The PDK used here is IHP SG13G2 with a modified .lib file: the timing, capacitance and power values were changed, while the .lef, .gds and wire RC files are unchanged. All results below are for the modified .lib, and differ from what the original PDK gives.

--- config.mk ---
export PLATFORM = ihp-sg13g2
export DESIGN_NAME = instr_loader
export DESIGN_NICKNAME = d
export VERILOG_FILES = /design/src/rtl/instr_pkg.sv /design/src/rtl/instr_fifo.sv /design/src/rtl/instr_loader.sv
export SDC_FILE = /design/constraint.sdc
export NUM_CORES = 1
export LEC_CHECK = 0
export BUFFER_PORTS_ARGS = -buffer_cell sg13g2_buf_2
export CORE_MARGIN = 20
export CORE_UTILIZATION = 55
export CTS_BUF_LIST = sg13g2_buf_8
export CTS_CLUSTER_SIZE = 4
export DETAILED_ROUTE_END_ITERATION = 8
export HOLD_SLACK_MARGIN = 0.12
export LIB_FILES = /design/modified/sg13g2_stdcell_typ_1p20V_25C.lib
export PLACE_DENSITY = 0.77
export SLEW_MARGIN = 10
export SYNTH_ARGS = -nofsm -noshare
export SYNTH_HDL_FRONTEND = slang
export SYNTH_HIERARCHICAL = 1
export SYNTH_SLANG_ARGS = --single-unit
--- constraint.sdc ---
create_clock -name clock -period 1.9 [get_ports clock]
set_input_delay 0.095 -clock clock [delete_from_list [all_inputs] [get_ports clock]]
set_output_delay 0.095 -clock clock [all_outputs]
set_load 0.01 [all_outputs]
--- src/rtl/instr_pkg.sv ---
// Shared instruction-format definitions used by the loader, the processor and the scheduler.
package instr_pkg;

  localparam int INSTR_W           = 12;
  localparam int NIBBLE_W          = 4;
  localparam int NIBBLES_PER_INSTR = 3;

  typedef logic [INSTR_W-1:0]  instr_t;
  typedef logic [NIBBLE_W-1:0] nibble_t;

  // Assembler phase: which nibble of the word the next transfer carries.
  typedef enum logic [1:0] {
    PH_HI  = 2'd0,
    PH_MID = 2'd1,
    PH_LO  = 2'd2
  } phase_e;

  function automatic instr_t make_word(input logic [INSTR_W-NIBBLE_W-1:0] hold,
                                       input nibble_t nib);
    return {hold, nib};
  endfunction

endpackage

--- src/rtl/instr_fifo.sv ---
// Synchronous FIFO with occupancy count and synchronous flush; the head word reads as zero when empty.
module instr_fifo #(
  parameter int DEPTH = 4,
  parameter int WIDTH = 12,
  localparam int PTR_W = $clog2(DEPTH),
  localparam int CNT_W = $clog2(DEPTH + 1)
) (
  input  logic             clock,
  input  logic             reset,
  input  logic             push_i,
  input  logic [WIDTH-1:0] data_i,
  input  logic             pop_i,
  input  logic             flush_i,
  output logic [WIDTH-1:0] data_o,
  output logic [CNT_W-1:0] count_o
);

  logic [WIDTH-1:0] mem_q [DEPTH];
  logic [PTR_W-1:0] wr_ptr_q, wr_ptr_d;
  logic [PTR_W-1:0] rd_ptr_q, rd_ptr_d;
  logic [CNT_W-1:0] count_q, count_d;
  logic             push_ok_s, pop_ok_s;

  assign push_ok_s = push_i && !flush_i && (count_q != CNT_W'(DEPTH));
  assign pop_ok_s  = pop_i && (count_q != CNT_W'(0));

  // Pointer and occupancy next state; flush overrides any handshake in the same cycle.
  always_comb begin
    wr_ptr_d = wr_ptr_q;
    rd_ptr_d = rd_ptr_q;
    count_d  = count_q;
    if (flush_i) begin
      wr_ptr_d = PTR_W'(0);
      rd_ptr_d = PTR_W'(0);
      count_d  = CNT_W'(0);
    end else begin
      if (push_ok_s) begin
        wr_ptr_d = wr_ptr_q + PTR_W'(1);
      end else begin
        wr_ptr_d = wr_ptr_q;
      end
      if (pop_ok_s) begin
        rd_ptr_d = rd_ptr_q + PTR_W'(1);
      end else begin
        rd_ptr_d = rd_ptr_q;
      end
      if (push_ok_s && !pop_ok_s) begin
        count_d = count_q + CNT_W'(1);
      end else if (pop_ok_s && !push_ok_s) begin
        count_d = count_q - CNT_W'(1);
      end else begin
        count_d = count_q;
      end
    end
  end

  always_ff @(posedge clock or posedge reset) begin
    if (reset) begin
      wr_ptr_q <= PTR_W'(0);
      rd_ptr_q <= PTR_W'(0);
      count_q  <= CNT_W'(0);
    end else begin
      wr_ptr_q <= wr_ptr_d;
      rd_ptr_q <= rd_ptr_d;
      count_q  <= count_d;
    end
  end

  always_ff @(posedge clock or posedge reset) begin
    if (reset) begin
      for (int i = 0; i < DEPTH; i++) begin
        mem_q[i] <= WIDTH'(0);
      end
    end else if (push_ok_s) begin
      mem_q[wr_ptr_q] <= data_i;
    end
  end

  always_comb begin
    if (count_q != CNT_W'(0)) begin
      data_o = mem_q[rd_ptr_q];
    end else begin
      data_o = WIDTH'(0);
    end
  end

  assign count_o = count_q;

endmodule

--- src/rtl/instr_loader.sv ---
// Nibble-serial instruction assembler (MSB nibble first) feeding a word FIFO towards the scheduler.
module instr_loader
  import instr_pkg::*;
#(
  parameter int DEPTH = 4,
  localparam int CNT_W = $clog2(DEPTH + 1)
) (
  input  logic                clock,
  input  logic                reset,
  input  logic [NIBBLE_W-1:0] in_data,
  input  logic                in_valid,
  output logic                in_ready,
  input  logic                flush,
  output logic [INSTR_W-1:0]  instruction,
  output logic                instr_valid,
  input  logic                instr_ready,
  output logic [CNT_W-1:0]    count,
  output logic [1:0]          phase
);

  localparam int HOLD_W = INSTR_W - NIBBLE_W;

  phase_e             phase_q, phase_d;
  logic [HOLD_W-1:0]  hold_q, hold_d;
  logic               nib_xfer_s;
  logic               push_s;
  logic               pop_s;
  logic [CNT_W-1:0]   count_s;

  // Only the last nibble needs FIFO space; the first two are held in the assembler.
  assign in_ready   = !flush && ((phase_q != PH_LO) || (count_s != CNT_W'(DEPTH)));
  assign nib_xfer_s = in_valid && in_ready;
  assign push_s     = nib_xfer_s && (phase_q == PH_LO);
  assign instr_valid = (count_s != CNT_W'(0));
  assign pop_s      = instr_valid && instr_ready;

  // Assembler next state: phase advances and the holding register loads only on a nibble transfer.
  always_comb begin
    phase_d = phase_q;
    hold_d  = hold_q;
    if (flush) begin
      phase_d = PH_HI;
      hold_d  = HOLD_W'(0);
    end else if (nib_xfer_s) begin
      case (phase_q)
        PH_HI: begin
          hold_d[HOLD_W-1 -: NIBBLE_W] = in_data;
          phase_d = PH_MID;
        end
        PH_MID: begin
          hold_d[NIBBLE_W-1:0] = in_data;
          phase_d = PH_LO;
        end
        PH_LO: begin
          phase_d = PH_HI;
        end
        default: begin
          phase_d = PH_HI;
        end
      endcase
    end else begin
      phase_d = phase_q;
      hold_d  = hold_q;
    end
  end

  always_ff @(posedge clock or posedge reset) begin
    if (reset) begin
      phase_q <= PH_HI;
      hold_q  <= HOLD_W'(0);
    end else begin
      phase_q <= phase_d;
      hold_q  <= hold_d;
    end
  end

  instr_fifo #(
    .DEPTH (DEPTH),
    .WIDTH (INSTR_W)
  ) u_fifo (
    .clock   (clock),
    .reset   (reset),
    .push_i  (push_s),
    .data_i  (make_word(hold_q, in_data)),
    .pop_i   (pop_s),
    .flush_i (flush),
    .data_o  (instruction),
    .count_o (count_s)
  );

  assign count = count_s;
  assign phase = phase_q;

endmodule

--- ihp-sg13g2_excerpts/config.mk ---
# Excerpt of ihp-sg13g2/config.mk
# The design's config.mk overrides what is set with ?=.
export DONT_USE_CELLS += \
sg13g2_lgcp_1 \
sg13g2_sighold \
sg13g2_slgcp_1 \
sg13g2_dfrbp_2
export CORE_MARGIN ?= 17.5
export PLACE_DENSITY ?= 0.65
export MIN_ROUTING_LAYER    ?= Metal2
export MAX_ROUTING_LAYER    ?= Metal5
--- ihp-sg13g2_excerpts/tech.lef ---
# Excerpt of ihp-sg13g2/lef/sg13g2_tech.lef
LAYER Metal1
  TYPE ROUTING ;
  DIRECTION HORIZONTAL ;
  PITCH 0.42 ;
  WIDTH 0.16 ;
END Metal1
LAYER Metal2
  TYPE ROUTING ;
  DIRECTION VERTICAL ;
  PITCH 0.48 ;
  WIDTH 0.20 ;
END Metal2
LAYER Metal3
  TYPE ROUTING ;
  DIRECTION HORIZONTAL ;
  PITCH 0.42 ;
  WIDTH 0.20 ;
END Metal3
LAYER Metal4
  TYPE ROUTING ;
  DIRECTION VERTICAL ;
  PITCH 0.48 ;
  WIDTH 0.20 ;
END Metal4
LAYER Metal5
  TYPE ROUTING ;
  DIRECTION HORIZONTAL ;
  PITCH 0.42 ;
  WIDTH 0.20 ;
END Metal5
# Excerpt of ihp-sg13g2/lef/sg13g2_stdcell.lef
SITE CoreSite
  CLASS CORE ;
  SIZE 0.48 BY 3.78 ;
END CoreSite
--- ihp-sg13g2_excerpts/setRC.tcl ---
# Excerpt of ihp-sg13g2/setRC.tcl
# kohm/um and pF/um, for estimates until the routed wires are extracted.
set_layer_rc -layer Metal2 -resistance 2.53519E-03 -capacitance 1.69121E-04
set_layer_rc -layer Metal3 -resistance 1.54329E-03 -capacitance 1.82832E-04
set_layer_rc -layer Metal4 -resistance 6.31424E-04 -capacitance 1.66454E-04
set_layer_rc -layer Metal5 -resistance 6.84051E-04 -capacitance 8.57431E-05
set_wire_rc -signal -resistance 2.07259E-03 -capacitance 1.73072E-04
set_wire_rc -clock -resistance 2.48603E-03 -capacitance 1.44812E-04
--- ihp-sg13g2_excerpts/modified/cells.lib ---
/* modified .lib: these are not the original PDK's values */
/* Excerpt of the modified library that the flow read. Cells: for some kinds of gate, the type with
   the most total area after synthesis of run 1. Some cells of the worst setup path after synthesis
   of run 1 are included. Delay tables are given for some arcs of that path, cut to the rows and
   columns near its slews and loads. Of an arc's conditions, only those that set its delay on the
   path are kept. The other tables are samples, cut to their first index points. Everything else is
   left out. */
/* /design/modified/sg13g2_stdcell_typ_1p20V_25C.lib (modified) */
library (sg13g2_stdcell_typ_1p20V_25C) {
  delay_model : table_lookup;
  capacitive_load_unit (1,pf);
  leakage_power_unit : "1pW";
  time_unit : "1ns";
  voltage_unit : "1V";
  nom_voltage : 1.2;
  power_lut_template (POWER_7x7ds1) {
    variable_1 : input_transition_time;
    variable_2 : total_output_net_capacitance;
  }
  lu_table_template (TIMING_DELAY_7x7ds1) {
    variable_1 : input_net_transition;
    variable_2 : total_output_net_capacitance;
  }
  power_lut_template (passive_POWER_7x1ds1) {
    variable_1 : input_transition_time;
  }
  cell (sg13g2_a21oi_1) {
    area : 9.072;
    cell_leakage_power : 52.6594;
    pin (Y) {
      direction : "output";
      function : "!((A1*A2)+B1)";
      timing () {
        related_pin : "B1";
        timing_sense : negative_unate;
        timing_type : combinational;
        when : "(A1 * !A2)";
        cell_rise (TIMING_DELAY_7x7ds1) {
          index_1 ("0.0186, 0.0966");
          index_2 ("0.001, 0.0234, 0.039");
          values ( \
            "0.0305337, 0.122739, 0.185237", \
            "0.0493172, 0.147052, 0.209722" \
          );
        }
      }
    }
    pin (A1) {
      direction : "input";
      capacitance : 0.00210974;
    }
    pin (A2) {
      direction : "input";
      capacitance : 0.00213464;
    }
    pin (B1) {
      direction : "input";
      capacitance : 0.0020148;
    }
  }
  cell (sg13g2_and2_1) {
    area : 9.072;
    cell_leakage_power : 125.225;
    pin (X) {
      direction : "output";
      function : "(A*B)";
      timing () {
        related_pin : "A";
        timing_sense : positive_unate;
        timing_type : combinational;
        cell_rise (TIMING_DELAY_7x7ds1) {
          index_1 ("0.0186, 0.0966");
          index_2 ("0.001, 0.0234, 0.039");
          values ( \
            "0.0397785, 0.0810492, 0.107271", \
            "0.0590923, 0.100947, 0.127123" \
          );
        }
      }
    }
    pin (A) {
      direction : "input";
      capacitance : 0.0021866;
    }
    pin (B) {
      direction : "input";
      capacitance : 0.00218106;
    }
  }
  cell (sg13g2_buf_1) {
    area : 7.2576;
    pin (X) {
      direction : "output";
      function : "A";
      timing () {
        related_pin : "A";
        timing_sense : positive_unate;
        timing_type : combinational;
        cell_fall (TIMING_DELAY_7x7ds1) {
          index_1 ("0.0186, 0.0966, 0.174");
          index_2 ("0.001, 0.0234, 0.039, 0.0648");
          values ( \
            "0.032146, 0.0658135, 0.0870921, 0.122102", \
            "0.0521436, 0.086703, 0.108022, 0.14306", \
            "0.0643068, 0.099713, 0.121098, 0.15623" \
          );
        }
      }
    }
    pin (A) {
      direction : "input";
      capacitance : 0.00190125;
    }
  }
  cell (sg13g2_buf_8) {
    area : 23.5872;
    cell_leakage_power : 408.687;
    pin (X) {
      direction : "output";
      function : "A";
    }
    pin (A) {
      direction : "input";
      capacitance : 0.00719526;
    }
  }
  cell (sg13g2_dfrbpq_1) {
    area : 48.9888;
    cell_leakage_power : 433.939;
    pin (Q) {
      direction : "output";
      function : "IQ";
      timing () {
        related_pin : "CLK";
        timing_sense : non_unate;
        timing_type : rising_edge;
        cell_rise (TIMING_DELAY_7x7ds1) {
          index_1 ("0.0186, 0.0966, 0.174");
          index_2 ("0.001, 0.0234, 0.039");
          values ( \
            "0.110982, 0.157305, 0.188059", \
            "0.137657, 0.184388, 0.215225", \
            "0.155882, 0.202527, 0.233356" \
          );
        }
      }
    }
    pin (CLK) {
      direction : "input";
      capacitance : 0.00207726;
      internal_power () {
        rise_power (passive_POWER_7x1ds1) {
          index_1 ("0.0186, 0.0966, 0.174");
          values ( \
            "0.0128143, 0.0123662, 0.0123968" \
          );
        }
      }
    }
    pin (D) {
      direction : "input";
      capacitance : 0.00106471;
    }
    pin (RESET_B) {
      direction : "input";
      capacitance : 0.00381499;
    }
    ff (IQ,IQN) {
      clear : "RESET_B'";
      clocked_on : "CLK";
      next_state : "D";
    }
  }
  cell (sg13g2_inv_1) {
    area : 5.4432;
    cell_leakage_power : 29.6115;
    pin (Y) {
      direction : "output";
      function : "!(A)";
      timing () {
        related_pin : "A";
        timing_sense : negative_unate;
        timing_type : combinational;
        cell_rise (TIMING_DELAY_7x7ds1) {
          index_1 ("0.0186, 0.0966");
          index_2 ("0.001, 0.0234");
          values ( \
            "0.0119275, 0.0492402", \
            "0.0231034, 0.0738798" \
          );
        }
      }
    }
    pin (A) {
      direction : "input";
      capacitance : 0.00260938;
    }
  }
  cell (sg13g2_mux2_1) {
    area : 18.144;
    cell_leakage_power : 167.511;
    pin (X) {
      direction : "output";
      function : "(!S*A0)+(S*A1)";
      timing () {
        related_pin : "S";
        timing_sense : negative_unate;
        timing_type : combinational;
        when : "(A0 * !A1)";
        cell_rise (TIMING_DELAY_7x7ds1) {
          index_1 ("0.0186, 0.0966");
          index_2 ("0.001, 0.0234, 0.039");
          values ( \
            "0.129429, 0.20698, 0.255905", \
            "0.166727, 0.244394, 0.293335" \
          );
        }
      }
      internal_power () {
        related_pin : "S";
        rise_power (POWER_7x7ds1) {
          index_1 ("0.0186, 0.0966, 0.174");
          index_2 ("0.001, 0.0234");
          values ( \
            "0.00816909, 0.00851163", \
            "0.00808689, 0.00841206", \
            "0.00805881, 0.00832026" \
          );
        }
      }
    }
    pin (A0) {
      direction : "input";
      capacitance : 0.00191858;
    }
    pin (A1) {
      direction : "input";
      capacitance : 0.00199038;
    }
    pin (S) {
      direction : "input";
      capacitance : 0.00348471;
    }
  }
  cell (sg13g2_nand2_1) {
    area : 7.2576;
    pin (Y) {
      direction : "output";
      function : "!(A*B)";
      timing () {
        related_pin : "B";
        timing_sense : negative_unate;
        timing_type : combinational;
        cell_fall (TIMING_DELAY_7x7ds1) {
          index_1 ("0.0186, 0.0966");
          index_2 ("0.001, 0.0234");
          values ( \
            "0.0203353, 0.0743415", \
            "0.0346228, 0.0957348" \
          );
        }
      }
    }
    pin (A) {
      direction : "input";
      capacitance : 0.00239532;
    }
    pin (B) {
      direction : "input";
      capacitance : 0.00247184;
    }
  }
  cell (sg13g2_nand3b_1) {
    area : 12.7008;
    cell_leakage_power : 68.6072;
    pin (Y) {
      direction : "output";
      function : "!(!A_N*B*C)";
    }
    pin (A_N) {
      direction : "input";
      capacitance : 0.00184472;
    }
    pin (B) {
      direction : "input";
      capacitance : 0.00246766;
    }
    pin (C) {
      direction : "input";
      capacitance : 0.00248157;
    }
  }
  cell (sg13g2_nor2b_1) {
    area : 9.072;
    cell_leakage_power : 96.3909;
    pin (Y) {
      direction : "output";
      function : "!(A+!B_N)";
      timing () {
        related_pin : "A";
        timing_sense : negative_unate;
        timing_type : combinational;
        cell_rise (TIMING_DELAY_7x7ds1) {
          index_1 ("0.0186, 0.0966, 0.174");
          index_2 ("0.001, 0.0234");
          values ( \
            "0.0229593, 0.109257", \
            "0.0378652, 0.132184", \
            "0.0459006, 0.153921" \
          );
        }
      }
      internal_power () {
        related_pin : "B_N";
        rise_power (POWER_7x7ds1) {
          index_1 ("0.0186, 0.0966");
          index_2 ("0.001, 0.0234");
          values ( \
            "0.00414755, 0.00430654", \
            "0.00405284, 0.00425635" \
          );
        }
      }
    }
    pin (A) {
      direction : "input";
      capacitance : 0.00263113;
    }
    pin (B_N) {
      direction : "input";
      capacitance : 0.00203934;
    }
  }
  cell (sg13g2_o21ai_1) {
    area : 9.072;
    cell_leakage_power : 70.9184;
    pin (Y) {
      direction : "output";
      function : "!((A1+A2)*B1)";
      timing () {
        related_pin : "A1";
        timing_sense : negative_unate;
        timing_type : combinational;
        cell_rise (TIMING_DELAY_7x7ds1) {
          index_1 ("0.0186, 0.0966, 0.174");
          index_2 ("0.001, 0.0234");
          values ( \
            "0.0561469, 0.187847", \
            "0.0800926, 0.215067", \
            "0.0956626, 0.238363" \
          );
        }
      }
    }
    pin (A1) {
      direction : "input";
      capacitance : 0.00320297;
    }
    pin (A2) {
      direction : "input";
      capacitance : 0.00317357;
    }
    pin (B1) {
      direction : "input";
      capacitance : 0.00304915;
    }
  }
  cell (sg13g2_or3_1) {
    area : 12.7008;
    cell_leakage_power : 70.7153;
    pin (X) {
      direction : "output";
      function : "(A+B+C)";
      timing () {
        related_pin : "A";
        timing_sense : positive_unate;
        timing_type : combinational;
        cell_rise (TIMING_DELAY_7x7ds1) {
          index_1 ("0.0186, 0.0966");
          index_2 ("0.001, 0.0234");
          values ( \
            "0.0374427, 0.0766743", \
            "0.0611564, 0.100617" \
          );
        }
      }
    }
    pin (A) {
      direction : "input";
      capacitance : 0.00264611;
    }
    pin (B) {
      direction : "input";
      capacitance : 0.00257818;
    }
    pin (C) {
      direction : "input";
      capacitance : 0.00245114;
    }
  }
  cell (sg13g2_xnor2_1) {
    area : 14.5152;
    cell_leakage_power : 149.971;
    pin (Y) {
      direction : "output";
      function : "!(A^B)";
      timing () {
        related_pin : "A";
        timing_sense : non_unate;
        timing_type : combinational;
        cell_rise (TIMING_DELAY_7x7ds1) {
          index_1 ("0.0186, 0.0966, 0.174");
          index_2 ("0.001, 0.0234, 0.039");
          values ( \
            "0.0576599, 0.1976, 0.292928", \
            "0.0868541, 0.231698, 0.327412", \
            "0.10499, 0.261149, 0.35769" \
          );
        }
      }
    }
    pin (A) {
      direction : "input";
      capacitance : 0.00427256;
    }
    pin (B) {
      direction : "input";
      capacitance : 0.00386712;
    }
  }
}
Results with the modified .lib:
# == Use of the excerpt's cells after synthesis of run 1 ==
# synth_cell_usage
cell,count,area_um2
dfrbpq_1,65,3184.3
mux2_1,57,1034.2
nor2b_1,26,235.9
buf_8,3,70.8
nand3b_1,5,63.5
a21oi_1,6,54.4
nand2_1,6,43.5
inv_1,7,38.1
and2_1,4,36.3
buf_1,4,29.0
xnor2_1,2,29.0
o21ai_1,2,18.1
or3_1,1,12.7
other types (15),45,802.0
total,233,5651.9

# == Cell delays on the worst setup path before layout of run 1 ==
# No wires, ideal clock.
# synth_launch
path_type,input to register
input_arrival_ns,0.0950
# synth_path_arcs
cell,arc,edge_in_out,input_slew_ns,load_cap_pF,arc_delay_ns,out_arrival_ns
buf_1,A -> X,fall -> fall,0.0000,0.0244,0.0623,0.1573
inv_1,A -> Y,fall -> rise,0.0505,0.0048,0.0238,0.1810
nand4_1,C -> Y,rise -> fall,0.0197,0.0020,0.0506,0.2316
a21oi_1,B1 -> Y,fall -> rise,0.0396,0.0130,0.0860,0.3176
nand2_1,B -> Y,rise -> fall,0.0935,0.0038,0.0418,0.3594
a21oi_2,B1 -> Y,fall -> rise,0.0246,0.0084,0.0446,0.4039
nand3b_1,C -> Y,rise -> fall,0.0424,0.0099,0.0711,0.4750
buf_4,A -> X,fall -> fall,0.0628,0.0345,0.0653,0.5403
mux2_1,S -> X,fall -> rise,0.0256,0.0011,0.1330,0.6733
# synth_capture
arrival_ns,0.6733
required_time_ns,1.8161
path_slack_ns,1.1428

Results with the modified .lib:
==> flow_summary.yaml, run 1 <==
yosys:
  synth_fp_nets: 242
  syn_inst: 233
  netlist_top_cells_area: "dfrbpq_1, mux2_1, mux4_1"
  netlist_area_um2: 5650
  synth_top_area_frac: 0.563
  ys_ff_latch: 65
  syn_area_per_cell_um2: 24.3
  synth_cell_type_count: 28
  synth_xor_area_frac: 0.00770
  ys_warn_count: 4
  synth_comb_area_leader: "multiplexers"
  yosys.area.top_type: "dfrbpq_1"
  synthMuxAreaShare: 0.264
  synth-seq-area-share: 0.563
  synth-compound-area-share: 0.0205
  yosys.area_share.simple: 0.107
finish:
  final_cell_mix: "dfrbpq_1, mux2_1, buf_2"
  drive_gt1_frac: 0.155
  utilization: 0.645
  diodes: 0
  final_common_cell: "dfrbpq_1"
  final_area_um2: 6390
  num-nets-final: 300
  area_growth_pct: 13.1
job:
  drv_cap: 0
clock_network:
  cts_max_level: 4
  cts_tree: "done"
  clockRootBuffer: "buf_8"
  clk-insertion-delay-late_ns: 0.12
  clk_pin_slew_worst_paths_ns: 0.02
  cts.sinks: 65
  cts_buffers: 17
  clk_path_buf_depth: 2
route:
  drt_pass1_iterations: 4
  vias: 1960
  drc: 0
  drt_wl_total_mm: 9.04
  wire_per_inst_um: 29.7
  via_per_inst: 6.45
  antenna_left: 0
  first_iter_violations: 137
worst_hold_path:
  min_path_type: "input pin to register"
worst_setup_path:
  crit_fanout: 8
  crit_required_ns: 1.93
  start_kind: "input pin"
  cp.arrival_ns: 1.08
  crit_type: "input pin to register"
  crit_path_end_kind: "register"
floorplanning:
  start_util: 0.571
  die_area_um2: 20000
  well_tap_count: 0
  fp-row-count: 26
  fp.coreArea_um2: 9910
  die_h_um: 141
  die_w_um: 141
  pin_count: 28
global_routing:
  grt_pass1_vias: 2187
  overflow: 0
  antenna_found_initial: 0
  grt.total_usage: 0.0676
  grt_max_degree: 17
  grt_pass1_wl_mm: 14.6
sta:
  drv_fanout: 1
  fin_setup_tns_ns: 0
  worst_slew_pin_slew_ns: 0.281
  finalSetupViolCount: 0
  timing.final.crit_period_ns: 1.05
  rsz0062_at_grt: "no"
  fmax_ghz: 0.953
  max_slew_margin: 0.888
  finalHoldViolations: 0
  maxSlewViolCount: 0
  finClkSkew_ns: 0.00404
  period_share: 0.552
place:
  port_buffers: 27
  placed_area_um2: 5890
  gp_congestion: 0.520
  hpwl_mm: 6.59
outcome:
  outcome: "finished, violations left"
  violations: "fanout limit"
power_and_ir_drop:
  power_leakage_nw: 154
  ir_drop_uv: 5300
  power_density_nw_per_um2: 551
logic make-up after synthesis:
group	after synthesis
muxes	69
DFF	65
and+or+nand+nor	65
buffers and inverters	20
AOI/OAI and AO/OA	11
xor gates and xnor gates	3
synth_stat cells:
cell,number
dfrbpq_1,65
mux2_1,57
nor2b_1,26
mux4_1,12
nor2_1,9
inv_1,7
a21oi_1,6
nand2_1,6
nand3b_1,5
and2_1,4
buf_1,4
buf_4,4
nand2b_1,4
buf_8,3
a21oi_2,2
buf_2,2
nand4_1,2
nor3_1,2
nor4_1,2
o21ai_1,2
xnor2_1,2
a221oi_1,1
and3_1,1
and4_1,1
nand3_1,1
nor2_2,1
or3_1,1
xor2_1,1
timing repair:
| item | in CTS | in global routing |
|---|---|---|
| hold buffers | 1 | 0 |
| hold endpoints to repair | 1 | 0 |
| setup buffers | 0 | 0 |
| resized for setup | 0 | 0 |
where the power goes:
| group | internal [mW] | switching [mW] | total [mW] |
|---|---|---|---|
| Clock | 0.854 | 0.342 | 1.20 |
| Combinational | 0.0630 | 0.0417 | 0.105 |
| Sequential | 2.21 | 0.0129 | 2.22 |
worst max-delay path: stages:
cell           delay, ns
dlygate4sd3_1       0.21
buf_2               0.05
nand4_1             0.06
a21oi_1             0.11
nand2_1             0.05
a21oi_2             0.06
nand3b_1            0.15
buf_1               0.13
mux2_1              0.18
per-stage QoR:
step / hold WS (ns) / cells / setup WS (ns) / power, mW
after floorplan: 0.178 / 233 / 1.14 / 2.30
after global placement: 0.201 / 271 / 0.942 / 2.33
after detailed placement: 0.204 / 271 / 0.924 / 2.33
after CTS: 0.135 / 304 / 0.836 / 3.53
after global routing: 0.141 / 304 / 0.778 / 3.61
final: 0.144 / 304 / 0.851 / 3.52
worst paths after layout:
check | start | endpoint | slack [ns] | cells past startpoint
worst min-delay path | flush | u_fifo/wr_ptr_q[1] | 0.14 | 3
worst max register to register | phase[0] | u_fifo/mem_q[3] | 0.93 | 8
min in group asynchronous | reset | hold_q[6] | 0.16 | 2
worst min register to register | phase[0] | phase[0] | 0.21 | 2
worst max-delay path | in_valid | u_fifo/mem_q[3] | 0.85 | 9
max in group asynchronous | reset | u_fifo/mem_q[10] | 1.39 | 5
per-layer routing:
metal | wire [um] | track usage
Metal5 | 6 | 0
Metal4 | 199 | 0
Metal3 | 4070 | 0.109
Metal2 | 4760 | 0.169
cell type report:
| type | count | area, um2 |
|---|---|---|
| Inverter | 7 | 38.1 |
| Multi-Input combinational cell | 148 | 2250 |
| Clock inverter | 15 | 81.6 |
| Sequential cell | 65 | 3180 |
| Clock buffer | 17 | 401 |
| Fill cell | 468 | 3510 |
| Timing Repair Buffer | 52 | 435 |
registers in the layout, indices dropped and copies added (netlist names):
name	count
hold_q	8
phase	2
u_fifo/mem_q	48
u_fifo/rd_ptr_q	2
u_fifo/count_o	3
u_fifo/wr_ptr_q	2
No activity file was read; power rests on OpenSTA's default activity.
==> run 2: changes to the inputs <==
ABC_AREA = 1   (was unset)
clock period = 1 ns   (was 1.9 ns; I/O delays follow)
Results with the modified .lib:
==> run 2 against run 1 <==
  * The run still ends with fanout limit unresolved
  * Total power is 130% higher
  * Utilization up 2.8 points
  * Count of clock-buffer cells in the layout stayed put
  * Largest cell class unchanged
==> flow_summary.yaml, run 2 <==
yosys:
  synth_common_cells: "nand2_1, o21ai_1, dfrbpq_1"
  synth_ff_type: "dfrbpq_1"
  yosysMostFrequentCell: "nand2_1"
  ys_warn_count: 4
  syn_area_per_cell_um2: 15.2
  synth_top_area_frac: 0.538
  ys_ff_latch: 65
  synth_fp_nets: 399
  netlist_top_cells_area: "dfrbpq_1, o21ai_1, nand2_1"
  yosys.area.top_type: "dfrbpq_1"
  synth-seq-area-share: 0.538
  synth_cell_type_count: 22
  netlist_area_um2: 5910
  syn_inst: 390
sta:
  drv_fanout: 1
  worst_slew_pin_slew_ns: 0.125
  maxSlewViolCount: 0
  finalHoldViolations: 0
  rsz0062_at_grt: "no"
  max_slew_margin: 0.950
  fin_setup_tns_ns: 0
  worst_slack_ns: 0.0671
  timing.final.crit_period_ns: 0.933
  fmax_ghz: 1.07
  finClkSkew_ns: 0.0103
  period_share: 0.933
  finalSetupViolCount: 0
route:
  drt_pass1_iterations: 4
  first_iter_violations: 160
  via_per_inst: 5.86
  vias: 2815
  antenna_left: 0
  drt_wl_total_mm: 10.6
  wire_per_inst_um: 22.1
  drc: 0
worst_setup_path:
  start_kind: "input pin"
  r2r_cells: 6
  crit_required_ns: 1.03
  reg2reg_from: "phase[0]"
  crit_path_frequent_cell: "dlygate4sd3_1"
  critPathMaxStageDelay_ns: 0.23
  cp.arrival_ns: 0.97
  slowest_stage: "dlygate4sd3_1"
  crit_fanout: 7
  path_cells: "dlygate4sd3_1, buf_2, inv_4, nand4_1, nand2_2, nand3_1, dlygate4sd3_1, nand2_1, dlygate4sd3_1"
  r2r_slack_ns: 0.14
  path_buf_inv: 5
  r2r_end: "hold_q[2]"
  crit_type: "input pin to register"
  crit_path_end_kind: "register"
  cp_top_family: "buffers and inverters"
worst_hold_path:
  hold_path_depth: 2
  holdPathEnd: "hold_q[7]"
  worstHoldStart: "hold_q[7]"
  min_path_type: "register to register"
clock_network:
  cts.sinks: 65
  cts-resized-gates: 0
  ctsHoldBuffers: 14
  cts_tree: "done"
  clk_path_buf_depth: 2
  cts_buffers: 17
  cts_setup_buffers: 0
  clk_pin_slew_worst_paths_ns: 0.02
  cts_max_level: 4
  clockRootBuffer: "buf_8"
  clk-insertion-delay-late_ns: 0.12
global_routing:
  overflow: 0
  grt_max_degree: 17
  grt_pass1_vias: 2824
  grt.total_usage: 0.0755
  antenna_found_initial: 0
  grt_pass1_wl_mm: 17.2
finish:
  max_flop_register: "u_fifo/mem_q"
  num-nets-final: 476
  drive_gt1_frac: 0.129
  final_cell_mix: "nand2_1, o21ai_1, dfrbpq_1"
  largest_reg_flops: 48
  area_growth_pct: 15.5
  final_common_cell: "nand2_1"
  final_area_um2: 6830
  diodes: 0
floorplanning:
  fp.coreArea_um2: 10100
  pin_count: 28
  fp-row-count: 26
  die_area_um2: 20700
  well_tap_count: 0
  die_w_um: 144
  die_h_um: 144
  start_util: 0.583
power_and_ir_drop:
  power_density_nw_per_um2: 1180
  ir_drop_uv: 12700
  power_leakage_nw: 146
place:
  hpwl_mm: 7.76
  port_buffers: 27
  dpl_worst_slack_ns: 0.154
  gp_congestion: 0.473
  placed_area_um2: 6120
job:
  drv_cap: 0
outcome:
  outcome: "finished, violations left"
  violations: "fanout limit"
-- run 2: cells by family after synthesis --
kind of cell | synth area share
AOI/OAI and AO/OA | 0.155
xor gates and xnor gates | 0.00245
buffers and inverters | 0.105
DFF | 0.538
and+or+nand+nor | 0.199
-- run 2: worst max-delay path by stage --
stage	from	to	slack, ns	cells after the start
3_3_place_gp	u_fifo/count_o[0]	u_fifo/mem_q[37]	0.21	11
2_1_floorplan	u_fifo/count_o[0]	u_fifo/mem_q[23]	0.26	12
4_1_cts	flush	hold_q[5]	0.09	9
6_report	flush	hold_q[5]	0.07	9
5_1_grt	u_fifo/count_o[0]	u_fifo/mem_q[42]	0.03	11
3_5_place_dp	u_fifo/count_o[0]	u_fifo/mem_q[39]	0.15	11
-- run 2: metal layers --
metal	wire, um	up-vias	part of all wire	GRT usage
Metal1	-	1470	-	-
Metal2	5840	1279	0.55	0.197
Metal3	4440	61	0.42	0.114
Metal4	318	5	0.030	0.00137
Metal5	20	-	0.0019	0
-- run 2: layout make-up --
class,count,area (um2)
Sequential cell,65,3180
Clock inverter,15,81.6
Fill cell,495,3310
Inverter,54,308
Clock buffer,17,401
Timing Repair Buffer,78,746
Multi-Input combinational cell,251,2110
-- run 2: power breakdown --
group          internal (mW)  switching, mW
clock network           1.62          0.656
registers               4.30          0.108
logic                  0.608          0.750
-- run 2: through the flow --
step / hold slack (ns) / utilization / cells / total power [mW]
2_1_floorplan: 0.107 / - / 390 / 5.23
3_3_place_gp: 0.163 / 0.603 / 434 / 5.71
3_5_place_dp: 0.162 / 0.603 / 434 / 5.74
4_1_cts: 0.185 / 0.674 / 480 / 8.08
5_1_grt: 0.195 / 0.674 / 480 / 8.36
6_report: 0.185 / 0.674 / 480 / 8.04
-- run 2: worst reg2reg max path: stages, from the launching register on --
cell,delay [ns]
dfrbpq_1,0.15
nand4_1,0.10
nand2_2,0.03
nand3_1,0.04
dlygate4sd3_1,0.23
nand2_1,0.02
dlygate4sd3_1,0.22
==> run 3: changes to the inputs <==
CORE_UTILIZATION = 45   (was 55)
PLACE_DENSITY = unset   (was 0.77)
Results with the modified .lib:
==> run 3 against run 2 <==
  * The flow still finishes with violations (fanout limit)
  * Sequential share of layout area down 0.21 points
  * Cell count up 1.0%
  * Critical path type unchanged
  * Maximum frequency down 1.2%
  * Via count down 0.21%
  * Sequential power about the same
  * Die area up 16%
  * Combinational power about the same
  * Critical endpoint is now hold_q[2]
  * First-iteration DRC count down 14%
  * Non-clock buffer count up 5
==> flow_summary.yaml, run 3 (synthesis results as in run 2) <==
outcome:
  outcome: "finished, violations left"
  violations: "fanout limit"
floorplanning:
  die_area_um2: 23900
  fp-row-count: 29
  pin_count: 28
  well_tap_count: 0
  start_util: 0.472
  die_h_um: 155
  fp.coreArea_um2: 12500
  die_w_um: 155
worst_setup_path:
  slowest_stage: "dlygate4sd3_1"
  crit_required_ns: 1.04
  crit_path_end_kind: "register"
  path_cells: "dlygate4sd3_1, buf_2, inv_4, nand4_1, nand2_2, nand3_1, dlygate4sd3_1, nand2_1, dlygate4sd3_1"
  r2r_slack_ns: 0.12
  crit_path_frequent_cell: "dlygate4sd3_1"
  start_kind: "input pin"
  cp.arrival_ns: 0.98
  cp_top_family: "buffers and inverters"
  r2r_cells: 6
  crit_type: "input pin to register"
  crit_fanout: 5
  cp.depth: 9
  path_buf_inv: 5
  critPathMaxStageDelay_ns: 0.23
global_routing:
  overflow: 0
  grt_pass1_vias: 2836
  antenna_found_initial: 0
  grt_max_degree: 17
  grt_pass1_wl_mm: 17.5
  grt.total_usage: 0.0653
clock_network:
  cts_buffers: 17
  cts.sinks: 65
  clockRootBuffer: "buf_8"
  clk-insertion-delay-late_ns: 0.12
  clk_pin_slew_worst_paths_ns: 0.02
  cts_max_level: 4
  clk_path_buf_depth: 2
  cts-resized-gates: 0
  cts_tree: "done"
finish:
  drive_gt1_frac: 0.132
  num-nets-final: 481
  max_flop_register: "u_fifo/mem_q"
  diodes: 0
  area_growth_pct: 16.0
  final_common_cell: "nand2_1"
  fill_cells: 738
  final_area_um2: 6860
  final_cell_mix: "nand2_1, o21ai_1, dfrbpq_1"
  largest_reg_flops: 48
power_and_ir_drop:
  power_density_nw_per_um2: 1180
  ir_drop_uv: 15500
  power_leakage_nw: 220
  finalPower_mw: 8.07
sta:
  rsz0062_at_grt: "no"
  hold_slack_ns: 0.183
  maxSlewViolCount: 0
  worst_slew_pin_slew_ns: 0.120
  finalHoldViolations: 0
  drv_fanout: 1
  finClkSkew_ns: 0.00403
  worst_slack_ns: 0.0562
  fmax_ghz: 1.06
  finalSetupViolCount: 0
  period_share: 0.944
  timing.final.crit_period_ns: 0.944
  max_slew_margin: 0.952
  fin_setup_tns_ns: 0
route:
  wl_metal4_um: 186
  drt_wl_total_mm: 10.8
  vias: 2809
  wl_metal2_mm: 5.79
  via_per_inst: 5.79
  wire_per_inst_um: 22.3
  first_iter_violations: 137
  drt_pass1_iterations: 6
  wl_metal3_mm: 4.83
  antenna_left: 0
  drc: 0
job:
  drv_cap: 0
place:
  dpl_worst_slack_ns: 0.103
  port_buffers: 27
  hpwl_mm: 7.99
  gp_congestion: 0.481
  placed_area_um2: 6120
worst_hold_path:
  hold_path_depth: 2
  min_path_type: "register to register"
run 3: repair_timing:
action                     in CTS  in global routing
setup endpoints to repair       0                  8
setup buffers                   0                  6
hold buffers                   13                  0
hold endpoints to repair       36                  0
run 3: report_power, final:
part / switching (mW) / internal, mW / total, mW
clock network: 0.686 / 1.62 / 2.31
logic: 0.749 / 0.611 / 1.36
registers: 0.104 / 4.30 / 4.40
total: 1.54 / 6.53 / 8.07
run 3: layout make-up:
cell class / count / area [um2] / area share
inverter: 54 / 308 / 0.0449
multi-input combinational: 251 / 2110 / 0.308
timing repair buffer: 83 / 777 / 0.113
clock buffer: 17 / 401 / 0.0584
clock inverter: 15 / 81.6 / 0.0119
sequential: 65 / 3180 / 0.464
run 3: path summary, 6_finish.rpt:
| path | start | to |
|---|---|---|
| max | flush | hold_q[2] |
| min | hold_q[7] | hold_q[7] |
| max reg2reg | phase[0] | hold_q[2] |
| min reg2reg | hold_q[7] | hold_q[7] |
| max in group asynchronous | reset | u_fifo/mem_q[7] |
| min in group asynchronous | reset | hold_q[5] |
run 3: layer usage:
| metal | global-route usage | up-vias | part of all wire |
|---|---|---|---|
| Metal1 | - | 1479 | - |
| Metal2 | 0.164 | 1276 | 0.54 |
| Metal3 | 0.104 | 54 | 0.45 |
| Metal4 | 0 | 0 | 0.017 |
| Metal5 | 0 | - | 0 |
run 3: worst register-to-register path: cells and delay by family, from the launching register on:
kind	cells	stage delay (ns)
buffers and inverters	2	0.45
flip-flops	1	0.15
AND/OR/NAND/NOR	4	0.21
run 3: metrics by stage:
step	std cells	util
after floorplan	390	-
after global placement	434	0.489
after detailed placement	434	0.489
after CTS	479	0.544
after global routing	485	0.548
final	485	0.548
